### config.mk
export PLATFORM = ihp-sg13g2
export DESIGN_NAME = serial_cmd_frame_decoder
export DESIGN_NICKNAME = d
export VERILOG_FILES = /design/src/rtl/serial_cmd_frame_decoder_pkg.sv /design/src/rtl/serial_cmd_frame_decoder_payload_bank.sv /design/src/rtl/serial_cmd_frame_decoder.sv
export SDC_FILE = /design/constraint.sdc
export NUM_CORES = 1
export LEC_CHECK = 0
export BUFFER_PORTS_ARGS = -buffer_cell sg13g2_buf_2
export CAP_MARGIN = 30
export CORE_MARGIN = 20
export CORE_UTILIZATION = 60
export CTS_CLUSTER_DIAMETER = 150
export DETAILED_ROUTE_END_ITERATION = 16
export PLACE_DENSITY = 0.88
export SYNTH_ARGS = -nofsm -noshare
export SYNTH_HDL_FRONTEND = slang
export SYNTH_HIERARCHICAL = 1
export SYNTH_SLANG_ARGS = --single-unit
### constraint.sdc
create_clock -name clk -period 2.8 [get_ports clk]
set_clock_uncertainty 0.15 [all_clocks]
set_input_delay 0.7 -clock clk [delete_from_list [all_inputs] [get_ports clk]]
set_output_delay 0.7 -clock clk [all_outputs]
set_load 0.03 [all_outputs]
### src/rtl/serial_cmd_frame_decoder_pkg.sv
// Shared types and constants for the serial command-frame decoder.
package serial_cmd_frame_decoder_pkg;

    // Controller states: a symbol costs one POP cycle plus one SAMPLE cycle.
    typedef enum logic [2:0] {
        ST_IDLE   = 3'd0,
        ST_POP    = 3'd1,
        ST_SAMPLE = 3'd2,
        ST_FLUSH  = 3'd3,
        ST_DONE   = 3'd4
    } state_e;

    // Position inside the frame that the next sampled symbol is checked against.
    typedef enum logic [2:0] {
        PH_SOF     = 3'd0,
        PH_SEP1    = 3'd1,
        PH_PAYLOAD = 3'd2,
        PH_EOF     = 3'd3,
        PH_FLUSH   = 3'd4
    } phase_e;

    localparam logic [2:0] ERR_OK       = 3'd0;
    localparam logic [2:0] ERR_NO_SOF   = 3'd1;
    localparam logic [2:0] ERR_NO_SEP   = 3'd2;
    localparam logic [2:0] ERR_OVERFLOW = 3'd3;
    localparam logic [2:0] ERR_NO_EOF   = 3'd4;
    localparam logic [2:0] ERR_TIMEOUT  = 3'd5;

    localparam logic [7:0] DEF_SOF_SYMBOL = 8'h7B;  // '{'
    localparam logic [7:0] DEF_SEP_SYMBOL = 8'h20;  // ' '
    localparam logic [7:0] DEF_EOF_SYMBOL = 8'h7D;  // '}'

    // Byte counter increment that sticks at 8'hFF instead of wrapping.
    function automatic logic [7:0] sat_inc8(input logic [7:0] v);
        return (v == 8'hFF) ? v : v + 8'd1;
    endfunction

endpackage

### src/rtl/serial_cmd_frame_decoder_payload_bank.sv
// Payload register bank: MAX_PAYLOAD symbols, cleared as a whole, written one slot at a time.
module serial_cmd_payload_bank #(
    parameter int DATA_WIDTH  = 8,
    parameter int MAX_PAYLOAD = 8,
    parameter int IDX_W       = $clog2(MAX_PAYLOAD + 1)
) (
    input  logic                              clk,
    input  logic                              rst,
    input  logic                              clr_i,
    input  logic                              we_i,
    input  logic [IDX_W-1:0]                  idx_i,
    input  logic [DATA_WIDTH-1:0]             wdata_i,
    output logic [MAX_PAYLOAD*DATA_WIDTH-1:0] payload_o
);

    logic [DATA_WIDTH-1:0] slot_q [MAX_PAYLOAD];

    // Clear on reset or frame start; otherwise write the addressed slot only.
    always_ff @(posedge clk) begin
        for (int k = 0; k < MAX_PAYLOAD; k++) begin
            if (rst || clr_i) begin
                slot_q[k] <= '0;
            end else if (we_i && (idx_i == IDX_W'(k))) begin
                slot_q[k] <= wdata_i;
            end
        end
    end

    for (genvar g = 0; g < MAX_PAYLOAD; g++) begin : g_flat
        assign payload_o[g*DATA_WIDTH +: DATA_WIDTH] = slot_q[g];
    end

endmodule

### src/rtl/serial_cmd_frame_decoder.sv
// Command-frame decoder: pops SOF SEP payload SEP EOF from the RX FIFO, latches the
// payload, reports a status code and holds the result until the consumer acknowledges.
module serial_cmd_frame_decoder
    import serial_cmd_frame_decoder_pkg::*;
#(
    parameter int                    DATA_WIDTH     = 8,
    parameter int                    MAX_PAYLOAD    = 8,
    parameter logic [DATA_WIDTH-1:0] SOF_SYMBOL     = DATA_WIDTH'(DEF_SOF_SYMBOL),
    parameter logic [DATA_WIDTH-1:0] SEP_SYMBOL     = DATA_WIDTH'(DEF_SEP_SYMBOL),
    parameter logic [DATA_WIDTH-1:0] EOF_SYMBOL     = DATA_WIDTH'(DEF_EOF_SYMBOL),
    parameter int                    TIMEOUT_CYCLES = 1000,
    localparam int                   LEN_W          = $clog2(MAX_PAYLOAD + 1)
) (
    input  logic                              clk,
    input  logic                              rst,
    input  logic                              cmd_ready,
    input  logic                              fifo_empty,
    input  logic [DATA_WIDTH-1:0]             data,
    input  logic                              cmd_processed_received,
    output logic                              cmd_read_clk,
    output logic                              cmd_processed,
    output logic                              cmd_decode_success,
    output logic [2:0]                        cmd_error_code,
    output logic [7:0]                        cmd_bytes_processed,
    output logic [LEN_W-1:0]                  cmd_payload_len,
    output logic [MAX_PAYLOAD*DATA_WIDTH-1:0] cmd_payload
);

    // Stall counter only has to reach TIMEOUT_CYCLES-1.
    localparam int  STALL_W    = (TIMEOUT_CYCLES > 1) ? $clog2(TIMEOUT_CYCLES) : 1;
    localparam bit  TIMEOUT_EN = (TIMEOUT_CYCLES != 0);
    localparam logic [STALL_W-1:0] STALL_LIMIT = STALL_W'(TIMEOUT_CYCLES - 1);

    state_e             state_q, state_d;
    phase_e             phase_q, phase_d;
    logic [LEN_W-1:0]   len_q,   len_d;
    logic [7:0]         bytes_q, bytes_d;
    logic [2:0]         err_q,   err_d;
    logic [STALL_W-1:0] stall_q, stall_d;

    logic bank_clr;
    logic bank_we;
    logic pop;

    // State, phase and counter registers.
    always_ff @(posedge clk) begin
        if (rst) begin
            state_q <= ST_IDLE;
            phase_q <= PH_SOF;
            len_q   <= '0;
            bytes_q <= '0;
            err_q   <= ERR_OK;
            stall_q <= '0;
        end else begin
            state_q <= state_d;
            phase_q <= phase_d;
            len_q   <= len_d;
            bytes_q <= bytes_d;
            err_q   <= err_d;
            stall_q <= stall_d;
        end
    end

    // Next-state logic: frame checking, flushing, timeout and result handshake.
    always_comb begin
        state_d  = state_q;
        phase_d  = phase_q;
        len_d    = len_q;
        bytes_d  = bytes_q;
        err_d    = err_q;
        stall_d  = stall_q;
        bank_clr = 1'b0;
        bank_we  = 1'b0;
        pop      = 1'b0;

        unique case (state_q)
            ST_IDLE: begin
                if (cmd_ready && !fifo_empty) begin
                    bank_clr = 1'b1;
                    len_d    = '0;
                    bytes_d  = '0;
                    err_d    = ERR_OK;
                    stall_d  = '0;
                    phase_d  = PH_SOF;
                    state_d  = ST_POP;
                end
            end

            ST_POP: begin
                if (!fifo_empty) begin
                    pop     = 1'b1;
                    stall_d = '0;
                    state_d = ST_SAMPLE;
                end else if (TIMEOUT_EN && (stall_q == STALL_LIMIT)) begin
                    err_d   = ERR_TIMEOUT;
                    state_d = ST_DONE;
                end else begin
                    stall_d = stall_q + STALL_W'(1);
                end
            end

            ST_SAMPLE: begin
                bytes_d = sat_inc8(bytes_q);
                unique case (phase_q)
                    PH_SOF: begin
                        if (data == SOF_SYMBOL) begin
                            phase_d = PH_SEP1;
                            state_d = ST_POP;
                        end else begin
                            err_d   = ERR_NO_SOF;
                            phase_d = PH_FLUSH;
                            state_d = ST_FLUSH;
                        end
                    end
                    PH_SEP1: begin
                        if (data == SEP_SYMBOL) begin
                            phase_d = PH_PAYLOAD;
                            state_d = ST_POP;
                        end else begin
                            err_d   = ERR_NO_SEP;
                            phase_d = PH_FLUSH;
                            state_d = ST_FLUSH;
                        end
                    end
                    PH_PAYLOAD: begin
                        if (data == SEP_SYMBOL) begin
                            phase_d = PH_EOF;
                            state_d = ST_POP;
                        end else if (data == EOF_SYMBOL) begin
                            // Frame closed without the trailing separator; nothing left to flush.
                            err_d   = ERR_NO_SEP;
                            state_d = ST_DONE;
                        end else if (len_q == LEN_W'(MAX_PAYLOAD)) begin
                            err_d   = ERR_OVERFLOW;
                            phase_d = PH_FLUSH;
                            state_d = ST_FLUSH;
                        end else begin
                            bank_we = 1'b1;
                            len_d   = len_q + LEN_W'(1);
                            state_d = ST_POP;
                        end
                    end
                    PH_EOF: begin
                        if (data == EOF_SYMBOL) begin
                            state_d = ST_DONE;
                        end else begin
                            err_d   = ERR_NO_EOF;
                            phase_d = PH_FLUSH;
                            state_d = ST_FLUSH;
                        end
                    end
                    PH_FLUSH: begin
                        state_d = (data == EOF_SYMBOL) ? ST_DONE : ST_FLUSH;
                    end
                    default: state_d = ST_IDLE;
                endcase
            end

            ST_FLUSH: begin
                // An empty FIFO ends the flush rather than stalling.
                if (!fifo_empty) begin
                    pop     = 1'b1;
                    state_d = ST_SAMPLE;
                end else begin
                    state_d = ST_DONE;
                end
            end

            ST_DONE: begin
                if (cmd_processed_received) begin
                    state_d = ST_IDLE;
                end
            end

            default: state_d = ST_IDLE;
        endcase
    end

    serial_cmd_payload_bank #(
        .DATA_WIDTH  (DATA_WIDTH),
        .MAX_PAYLOAD (MAX_PAYLOAD),
        .IDX_W       (LEN_W)
    ) u_bank (
        .clk       (clk),
        .rst       (rst),
        .clr_i     (bank_clr),
        .we_i      (bank_we),
        .idx_i     (len_q),
        .wdata_i   (data),
        .payload_o (cmd_payload)
    );

    // Pop strobe is suppressed while reset is held so an aborted frame never pops.
    assign cmd_read_clk        = pop & ~rst;
    assign cmd_processed       = (state_q == ST_DONE);
    assign cmd_decode_success  = (state_q == ST_DONE) && (err_q == ERR_OK);
    assign cmd_error_code      = err_q;
    assign cmd_bytes_processed = bytes_q;
    assign cmd_payload_len     = len_q;

endmodule

==> results of run 1 <==
## cell families after synthesis
logic type | after synthesis
muxes | 68
AOI/OAI and AO/OA | 47
xor gates and xnor gates | 11
other | 2
DFF | 95
buffers and inverters | 38
and+or+nand+nor | 210
## synth_stat cells, types with 4 or more instances
library cell,number,share of area (%)
buf_1,7,0.57
nand2b_1,7,0.71
and2_1,73,7.4
inv_1,13,0.79
nor2b_1,14,1.4
a21oi_1,18,1.8
nand2_1,17,1.4
xor2_1,10,1.6
o21ai_1,17,1.7
a221oi_1,6,0.98
dfrbpq_1,95,52
nor2_1,38,3.1
nor3_1,6,0.61
nor4_1,7,0.86
mux2_1,68,14
nand3_1,9,0.92
buf_4,9,1.5
nand4_1,18,2.2
buf_8,7,1.9
and4_1,4,0.65
## worst max path at each step
stage                     from                    to  slack (ns)
finish                 data[4]  u_bank/slot_q[0][27]        0.56
global route        phase_q[1]   u_bank/slot_q[0][7]        0.45
CTS                    data[3]  u_bank/slot_q[0][27]        0.59
detailed placement     data[3]  u_bank/slot_q[0][27]        0.25
global placement       data[4]  u_bank/slot_q[0][28]        0.33
floorplan              data[6]   u_bank/slot_q[1][0]        0.74
## stage by stage
step | util, % | hold WS [ns] | cells | setup WS, ns
floorplan | - | 0.116 | 564 | 0.742
global placement | 72.5 | 0.136 | 666 | 0.333
detailed placement | 72.5 | 0.142 | 666 | 0.249
CTS | 75.3 | 0.153 | 684 | 0.587
global route | 75.3 | 0.165 | 684 | 0.451
finish | 75.3 | 0.151 | 684 | 0.561
## final cells by class
type | count | area share (%)
clock inverters | 1 | 0.0508
flip-flops and latches | 95 | 43.5
repair buffers | 127 | 10.2
inverters | 13 | 0.661
multi-input cells | 336 | 35.5
clock buffers | 17 | 3.66
tie cells | 95 | 6.44
## sequential cells by signal (all words and copies together) (netlist names)
signal,count
cmd_bytes_processed,8
cmd_error_code,3
cmd_payload_len,4
phase_q,3
stall_q,10
state_q,3
u_bank/slot_q,64
## power by group
part / internal [mW] / switching, mW / total [mW]
logic: 0.0290 / 0.0792 / 0.108
clock network: 0.432 / 0.322 / 0.754
registers: 1.84 / 0.00355 / 1.84
total: 2.30 / 0.405 / 2.71
## per-layer routing
layer | part of all wire, % | up-vias | GRT usage (%)
Metal5 | 0 | - | 0
Metal2 | 55 | 1804 | 23.9
Metal4 | 3.1 | 0 | 0
Metal1 | - | 2042 | -
Metal3 | 42 | 94 | 13.4
## critical path, delay by kind of cell
family          cells  cell delay [ns]
mux                 2             0.39
buf+inv             1             0.09
compound gates      1             0.19
simple gates        3             0.93
## cell usage in the layout, fill, tap and decap left out
cell,instances
nand3b_1,3
or2_1,3
o21ai_1,17
and2_1,73
buf_2,95
a21o_1,3
mux2_1,68
or3_1,3
nor4_2,1
nand2_1,17
xnor2_1,1
buf_1,32
nand3_1,9
a221oi_1,6
tiehi,95
nand2b_1,7
and3_1,3
nor2_2,1
a21oi_1,18
nor2b_1,14
or4_1,2
dfrbpq_1,95
nor2_1,38
inv_1,14
nor3_1,6
nand4_1,18
xor2_1,10
buf_4,1
nor4_1,7
and4_1,4
nor2b_2,1
buf_8,16
a22oi_1,3
==> results by group, run 1 <==
Status
  • Outcome: finished with violations
  • Failing checks: fanout limit

Detailed routing
  • Initial DRC Count: 251
  • Metal3 WL: 7.39 mm
  • Vias: 3940
  • Final wirelength: 17.6 mm
  • DRT Pass-1 Iters: 4
  • WL Metal2: 9.66 mm
  • Final ANT Viol Nets: 0
  • Via density: 5.76
  • Metal4 wire length: 541 µm
  • Routed wire per std cell: 25.7 µm
  • Residual DRC: 0

Placed design
  • Global placer's final weighted congestion: 0.531
  • Detailed placement HPWL: 13.9 mm
  • Placed instance area: 0.0103 mm²
  • IO buf count: 94

Clock tree
  • Num CTS Buffers: 17
  • Worst-path clk slew: 0.03 ns
  • CTS tree: built
  • H-tree depth: 4
  • Clock Sinks: 95
  • Root Driver: buf_4
  • PostCTS Resize Cnt: 0
  • Clk buf depth: 2
  • CTS Hold Buffers Added: 0
  • Post-CTS setup repair buffer count: 0
  • Worst skew pair latency: 0.33 ns

Worst setup path
  • R2r worst-path depth: 6
  • Worst-path fanout max: 8
  • Reg2Reg Setup Slack: 0.58 ns
  • CP endpoint kind: flop
  • Critical Setup Path Class: in -> reg
  • R2R Path Start: phase_q[1]
  • Required time of the critical path: 2.86 ns
  • Critical Path, Cell by Cell: buf_2, and4_1, mux2_1, a221oi_1, nor2b_2, nand4_1, mux2_1
  • Startpoint types: input port
  • Data arrival time of the worst path: 2.30 ns
  • CP most frequent cell: mux2_1
  • CP peak stage delay: 0.56 ns
  • Slowest CP cell: nand4_1
  • Reg2Reg Capture Point: u_bank/slot_q[0][27]

Min path
  • Worst hold start: stall_q[5]
  • Worst hold endpoint: stall_q[5]
  • Hold path cells: 2
  • Hold crit path type: reg -> reg

Synthesis
  • Synth Warn #: 4
  • Largest family of logic cells by synthesized area: simple AND/OR/NAND/NOR gates
  • Multiplexer area fraction after synthesis: 13.9%
  • Synthesized instance count: 471
  • Syn Std Cell Area: 0.00891 mm²
  • Simple-gate share of the synthesized area: 21.7%
  • Seq/Total Area, Yosys: 52.3%
  • Distinct cells, synth: 33
  • Synth Flop Type: dfrbpq_1
  • Syn_area_per_cell: 18.9 µm²
  • Post-synthesis xor/xnor area fraction: 1.79%
  • Compound-Gate Fraction of Synth Area: 5.34%
  • Flops & latches, synth: 95

Final layout
  • Post-route cell area: 0.0107 mm²
  • Diode count: 0
  • NumNets Final: 698
  • Storage element area: 0.00465 mm²
  • Layout cell share with drive strength beyond 1: 16.8%
  • Multi-input gate area: 0.00380 mm²
  • # fillers: 618
  • Area growth syn-to-layout: 20.2%

Run
  • Max_cap viols: 0

Global route
  • Largest net degree at the start of global routing: 17
  • Initial antenna violation count: 0
  • Gr ovfl total: 0
  • Vias in the first global route: 3921
  • First-pass GRT wire length: 26.8 mm
  • All-Layer GR Usage: 9.00%

Timing
  • Final setup viols: 0
  • Period utilization: 80.0%
  • Min Tclk post-route: 2.24 ns
  • Max_slew headroom: 75.5%
  • Final slew viol count: 0
  • RSZ-0062 raised after global routing: no
  • Top achievable clock speed: 447 MHz
  • Max-fanout violation count: 1
  • Worst slew pin tran: 0.615 ns
  • Final Hold Viols: 0
  • Setup_tns: 0 ns

Die
  • Die area: 0.0262 mm²
  • Rows: 31
  • # Taps: 0
  • CORE AREA: 0.0142 mm²
  • I/O pins: 95
  • Chip Height: 162 µm
  • Starting Density: 62.6%
  • Die Width: 162 µm

Pwr
  • Leakage: 284 nW
  • VDD IR-drop max: 0.00403 V
  • Overall power: 2.71 mW
  • Power Density: 253 mW/mm²
(Power assumes the default switching activity.)
==> run 2, diff against run 1 <==
--- a/config.mk
+++ b/config.mk
@@ -8,10 +8,10 @@
 export BUFFER_PORTS_ARGS = -buffer_cell sg13g2_buf_2
 export CAP_MARGIN = 30
 export CORE_MARGIN = 20
-export CORE_UTILIZATION = 60
+export CORE_UTILIZATION = 51
 export CTS_CLUSTER_DIAMETER = 150
 export DETAILED_ROUTE_END_ITERATION = 16
-export PLACE_DENSITY = 0.88
+export PLACE_DENSITY = 0.79
 export SYNTH_ARGS = -nofsm -noshare
 export SYNTH_HDL_FRONTEND = slang
 export SYNTH_HIERARCHICAL = 1
==> constraint.sdc (replaced) <==
create_clock -name clk -period 1.95 [get_ports clk]
set_clock_uncertainty 0.15 [all_clocks]
set_input_delay 0.4875 -clock clk [delete_from_list [all_inputs] [get_ports clk]]
set_output_delay 0.4875 -clock clk [all_outputs]
set_load 0.03 [all_outputs]
==> results by group, run 2 (synthesis gave the netlist of run 1 again) <==
Placed design
  • Global placer's final weighted congestion: 0.509 (-4.2%)
  • Dpl ws: -0.0196 ns (-0.269 ns)
  • Placed instance area: 0.0105 mm² (+2.1%)
  • Detailed placement HPWL: 14.0 mm (+1.1%)
  • DP Cell Count: 689 (+3.5%)
  • IO buf count: 94 (unchanged)

Clock tree
  • CTS Hold Buffers Added: 0 (unchanged)
  • Root Driver: buf_4
  • Num CTS Buffers: 17 (unchanged)
  • H-tree depth: 4 (unchanged)
  • Worst skew pair latency: 0.34 ns (about the same)
  • Worst-path clk slew: 0.03 ns (about the same)
  • Clock Sinks: 95 (unchanged)
  • Clk buf depth: 2 (unchanged)
  • CTS tree: built

Detailed routing
  • Routed wire per std cell: 25.2 µm (-2.0%)
  • Final ANT Viol Nets: 0 (unchanged)
  • Residual DRC: 0 (unchanged)
  • Initial DRC Count: 158 (-37%)
  • Final wirelength: 17.8 mm (+1.3%)
  • DRT Pass-1 Iters: 4 (unchanged)
  • Vias: 3969 (+0.74%)
  • Via density: 5.61 (-2.5%)

Final layout
  • Final non-filler cell total: 707 (+3.4%)
  • Post-route cell area: 0.0109 mm² (+2.1%)
  • # fillers: 831 (+34%)
  • Layout cell share with drive strength beyond 1: 18.1% (+1.3 points)
  • NumNets Final: 721 (+3.3%)
  • Most common cell after layout, fill and taps aside: buf_2
  • Most flop-heavy register: u_bank/slot_q
  • Storage element area: 0.00465 mm² (unchanged)
  • Diode count: 0 (unchanged)
  • Final Util: 64.7% (-11 points)
  • Commonest cells after routing, fill and taps aside: buf_2 (100), dfrbpq_1 (95), tiehi (95)
  • Area growth syn-to-layout: 22.8%
  • Multi-input gate area: 0.00381 mm² (+0.19%)
  • Max reg flops: 64 (unchanged)

Pwr
  • Sw Ratio: 15.3% (+0.28 points)
  • Overall power: 3.91 mW (+45%)
  • Leakage: 437 nW (+54%)
  • NetSw: 0.597 mW (+47%)
  • Clk pwr share: 28.0% (about the same)
  • Sequential Power Share: 67.6% (-0.5 points)
  • Power Density: 358 mW/mm² (+42%)
  • Logic pwr share: 4.4% (+0.4 points)
  • Pint: 3.32 mW (+44%)
  • VDD IR-drop max: 0.00399 V (-1.1%)

Timing
  • Final Hold Viols: 0 (unchanged)
  • Max-fanout violation count: 1 (unchanged)
  • Worst slew pin tran: 0.287 ns (-0.328 ns)
  • Period utilization: 94.7%
  • Final setup margin: 0.103 ns (-0.458 ns)
  • Top achievable clock speed: 542 MHz
  • Worst hold margin: 0.146 ns (-0.00518 ns)
  • Max_slew headroom: 88.5% (+13 points)
  • Min Tclk post-route: 1.85 ns
  • Setup_tns: 0 ns (unchanged)
  • Final slew viol count: 0 (unchanged)
  • Final setup viols: 0 (unchanged)
  • RSZ-0062 raised after global routing: no

Global route
  • All-Layer GR Usage: 8.16% (-0.84 points)
  • Initial antenna violation count: 0 (unchanged)
  • Vias in the first global route: 4048 (+3.2%)
  • Largest net degree at the start of global routing: 17 (unchanged)
  • First-pass GRT wire length: 27.2 mm (+1.8%)
  • Gr ovfl total: 0 (unchanged)

Die
  • # Taps: 0 (unchanged)
  • Die Width: 172 µm (+6.4%)
  • CORE AREA: 0.0169 mm² (+19%)
  • Starting Density: 52.7% (-9.9 points)
  • I/O pins: 95 (unchanged)
  • Rows: 34 (+9.7%)
  • Chip Height: 172 µm (+6.4%)
  • Die area: 0.0296 mm² (+13%)

Worst setup path
  • R2r worst-path depth: 7 (+1)
  • Startpoint types: flop
  • Critical Setup Path Class: reg -> reg
  • CP endpoint kind: flop
  • Required time of the critical path: 2.01 ns (-0.85 ns)
  • Worst-path fanout max: 8 (unchanged)
  • Data arrival time of the worst path: 1.91 ns (-0.39 ns)

Run
  • Max_cap viols: 0 (unchanged)

Min path
  • Hold path cells: 2 (unchanged)
  • Hold crit path type: reg -> reg

Status
  • Failing checks: fanout limit
  • Outcome: finished with violations
run 2: cell types whose count changed in the layout (fill, tap and decap cells not counted):
cell / delta
buf_2: +5
buf_4: +6
nor2b_1: -2
nor2b_2: +2
buf_1: +12
run 2: final cells by class:
type	count	share of cell area [%]
sequential	95	42.6
clock buffer	17	3.58
inverter	13	0.647
timing repair buffer	150	12.0
multi-input combinational	336	34.8
clock inverter	1	0.0498
tie	95	6.30
run 2: layer usage:
layer	vias to the layer above	track usage (%)	wire length, µm
Metal2	1791	20.6	9330
Metal5	-	0	0
Metal1	2080	-	-
Metal4	0	0.125	493
Metal3	98	12.8	7980
run 2: path summary, 6_finish.rpt:
kind	startpoint	to	slack, ns
hold reg to reg	stall_q[5]	stall_q[5]	0.15
setup reg to reg	phase_q[1]	u_bank/slot_q[1][25]	0.10
setup / recovery	phase_q[1]	u_bank/slot_q[1][25]	0.10
hold / removal	stall_q[5]	stall_q[5]	0.15
run 2: repair_timing:
item	4_1_cts	5_1_grt
setup buffers	0	0
gates resized for setup	0	2
setup endpoints to repair	0	1
run 2: worst max-delay path, stage by stage, from the launching register on:
cell      delay, ns
dfrbpq_1       0.25
nor2b_1        0.21
nand4_1        0.24
a221oi_1       0.16
nor2b_2        0.24
nand4_1        0.15
buf_2          0.17
mux2_1         0.16
run 2: power by group through the flow:
stage,sequential (mW),combinational [mW],clock [mW]
after detailed placement,2.68,0.165,0
final,2.65,0.173,1.09
after global placement,2.67,0.162,0
after global routing,2.64,0.191,1.18
after CTS,2.65,0.167,1.12
after floorplan,2.68,0.107,0
==> run 3, diff against run 2 <==
--- a/config.mk
+++ b/config.mk
@@ -14,5 +14,4 @@
 export PLACE_DENSITY = 0.79
 export SYNTH_ARGS = -nofsm -noshare
 export SYNTH_HDL_FRONTEND = slang
-export SYNTH_HIERARCHICAL = 1
 export SYNTH_SLANG_ARGS = --single-unit
==> results by group, run 3 <==
Pwr
  • Sw Ratio: 15.4% (+0.10 points)
  • Clk pwr share: 28.2% (+0.2 points)
  • Logic pwr share: 4.2% (-0.2 points)
  • Pint: 3.31 mW (-0.15%)
  • Power Density: 354 mW/mm² (-0.98%)
  • Sequential Power Share: 67.6% (about the same)
  • NetSw: 0.601 mW (+0.65%)
  • Leakage: 426 nW (-2.5%)
  • VDD IR-drop max: 0.00524 V (+31%)

Worst setup path
  • Worst-path fanout max: 7 (-1)
  • Reg2Reg Capture Point: u_bank.slot_q[1][28]
  • Critical path's top delay family: simple AND/OR/NAND/NOR gates
  • Required time of the critical path: 1.31 ns (-0.70 ns)
  • CP endpoint kind: output port
  • Critical path startpoint: state_q[0]
  • Critical Path, Cell by Cell: buf_1, nor2_1, nand2_2, nor4_1, buf_2
  • Data arrival time of the worst path: 1.23 ns (-0.68 ns)
  • CP peak stage delay: 0.22 ns (-0.03 ns)
  • Worst path bufs/invs: 2 (+1)
  • R2r worst-path depth: 8 (+1)
  • Slowest CP cell: dfrbpq_1
  • Critical Setup Path Class: reg -> out
  • Startpoint types: flop
  • R2R Path Start: phase_q[1]
  • Reg2Reg Setup Slack: 0.19 ns (+0.09 ns)

Die
  • Die area: 0.0301 mm² (+1.6%)
  • Chip Height: 173 µm (+0.78%)
  • Rows: 34 (unchanged)
  • CORE AREA: 0.0171 mm² (+1.1%)
  • # Taps: 0 (unchanged)
  • I/O pins: 95 (unchanged)
  • Die Width: 173 µm (+0.78%)
  • Starting Density: 53.2% (+0.49 points)

Final layout
  • Most common cell after layout, fill and taps aside: nand2_1
  • Post-route cell area: 0.0110 mm² (+0.96%)
  • Layout cell share with drive strength beyond 1: 18.4% (+0.26 points)
  • # fillers: 904 (+8.8%)
  • Max reg flops: 64 (unchanged)
  • Final non-filler cell total: 795 (+12%)
  • Diode count: 0 (unchanged)
  • Final Util: 64.6% (-0.085 points)
  • Area growth syn-to-layout: 21.5%
  • Commonest cells after routing, fill and taps aside: nand2_1 (141), buf_2 (104), dfrbpq_1 (95), tiehi (95), o21ai_1 (82)
  • Most flop-heavy register: u_bank.slot_q
  • NumNets Final: 809 (+12%)

Detailed routing
  • Metal3 WL: 7.90 mm (-0.98%)
  • Final wirelength: 18.4 mm (+3.3%)
  • Metal4 wire length: 703 µm (+43%)
  • Residual DRC: 0 (unchanged)
  • Vias: 4452 (+12%)
  • Initial DRC Count: 204 (+29%)
  • Routed wire per std cell: 23.1 µm (-8.1%)
  • Via density: 5.60 (-0.25%)
  • WL Metal2: 9.77 mm (+4.7%)
  • DRT Pass-1 Iters: 4 (unchanged)
  • Final ANT Viol Nets: 0 (unchanged)

Synthesis
  • Flops & latches, synth: 95 (unchanged)
  • Synth top cells by count: nand2_1 (142), dfrbpq_1 (95), o21ai_1 (82), nor2_1 (32), nand3_1 (21)
  • Syn_area_per_cell: 16.1 µm² (-15%)
  • Synthesized instance count: 566 (+20%)
  • Area leader, netlist: dfrbpq_1
  • Synth Warn #: 1 (-3)
  • Top cell type's share of synthesized area: 51.2% (-1.0 points)
  • Most common cell in the netlist: nand2_1
  • Distinct cells, synth: 37 (+12%)
  • Seq/Total Area, Yosys: 51.2% (-1.0 points)
  • Synth top area cells: dfrbpq_1 (51%), nand2_1 (11%), o21ai_1 (8.2%)
  • Synth Flop Type: dfrbpq_1
  • Syn Std Cell Area: 0.00909 mm² (+2.0%)

Global route
  • Vias in the first global route: 4358 (+7.7%)
  • All-Layer GR Usage: 8.37% (+0.21 points)
  • Largest net degree at the start of global routing: 17 (unchanged)
  • Gr ovfl total: 0 (unchanged)
  • Initial antenna violation count: 0 (unchanged)
  • First-pass GRT wire length: 29.0 mm (+6.6%)

Placed design
  • Global placer's final weighted congestion: 0.553 (+8.7%)
  • IO buf count: 94 (unchanged)
  • DP Cell Count: 777 (+13%)
  • Placed instance area: 0.0106 mm² (+1.0%)
  • Detailed placement HPWL: 14.8 mm (+5.2%)

Timing
  • Final slew viol count: 0 (unchanged)
  • Worst hold margin: 0.145 ns (-0.000762 ns)
  • Final setup viols: 0 (unchanged)
  • Worst slew pin tran: 0.436 ns (+0.149 ns)
  • Final Hold Viols: 0 (unchanged)
  • Max_slew headroom: 82.6% (-5.9 points)
  • Max-fanout violation count: 1 (unchanged)
  • Top achievable clock speed: 536 MHz (-1.0%)
  • Period utilization: 95.7% (+1.0 points)
  • Min Tclk post-route: 1.87 ns (+0.0195 ns)

Run
  • Max_cap viols: 0 (unchanged)

Clock tree
  • CTS Hold Buffers Added: 0 (unchanged)
  • Worst-path clk slew: 0.04 ns (about the same)
  • Clock Sinks: 95 (unchanged)
  • Clk buf depth: 2 (unchanged)
  • H-tree depth: 4 (unchanged)
  • Post-CTS setup repair buffer count: 0 (unchanged)
  • CTS tree: built
  • Num CTS Buffers: 17 (unchanged)
  • Worst skew pair latency: 0.34 ns (about the same)
  • PostCTS Resize Cnt: 0 (unchanged)
  • Root Driver: buf_4

Status
  • Outcome: finished with violations
  • Failing checks: fanout limit

Min path
  • Worst hold start: u_bank.slot_q[1][29]
  • Worst hold endpoint: u_bank.slot_q[1][29]
  • Hold crit path type: reg -> reg
  • Hold path cells: 2 (unchanged)
run 3: cell types whose count changed after synthesis, moves of 9 or more:
cell	change
nand4_1	-10
nand3_1	+12
nor3_2	+9
buf_2	+12
buf_1	+10
o21ai_1	+65
mux2_1	-64
and2_1	-66
nand2_1	+125
run 3: area by class of cell:
cell class	count	area, µm²	area share [%]
Clock inverter	1	5.44	0.0493
Inverter	14	81.6	0.740
Timing Repair Buffer	162	1440	13.1
Tie cell	95	689	6.24
Multi-Input combinational cell	411	3770	34.2
Clock buffer	17	392	3.55
Sequential cell	95	4650	42.2
run 3: cell families after synthesis:
logic type      count (synthesis)  synth area share (%)
simple gates                  282                  26.8
buf+inv                        59                  7.23
xor+xnor                       14                  2.24
mux                             4                 0.799
flops                          95                  51.2
other cells                     1                0.0799
compound gates                111                  11.6
run 3: worst max-delay path by stage:
stage	endpoint	slack [ns]	cells after the start
2_1_floorplan	cmd_read_clk	0.25	3
3_3_place_gp	cmd_payload_len[3]	0.06	9
3_5_place_dp	u_bank.slot_q[0][4]	0.03	10
4_1_cts	cmd_decode_success	0.05	5
5_1_grt	cmd_decode_success	-0.006	5
6_report	cmd_decode_success	0.08	5
run 3: metal layers:
metal	part of all wire, %	up-vias	global-route usage (%)
Metal1	-	2339	-
Metal2	53	1989	22.2
Metal3	43	122	12.4
Metal4	3.8	2	0
Metal5	0.098	-	0
run 3: worst register-to-register path, delay by kind of cell, from the launching register on:
kind | cells | stage delay, ns
buf+inv | 2 | 0.40
simple gates | 5 | 0.77
compound gates | 1 | 0.06
flops | 1 | 0.25
run 3: through the flow:
step / power [mW] / TNS (ns) / setup slack, ns
2_1_floorplan: 2.78 / 0 / 0.246
3_3_place_gp: 2.83 / 0 / 0.0629
3_5_place_dp: 2.83 / 0 / 0.0276
4_1_cts: 3.94 / 0 / 0.0534
5_1_grt: 4.04 / -0.00596 / -0.00596
6_report: 3.91 / 0 / 0.0838
run 3: power by group through the flow:
stage	Combinational [mW]	Sequential, mW	Clock (mW)
after detailed placement	0.159	2.67	0
after global placement	0.158	2.67	0
after floorplan	0.108	2.68	0
final	0.164	2.64	1.10
after global routing	0.183	2.64	1.21
after CTS	0.160	2.64	1.14
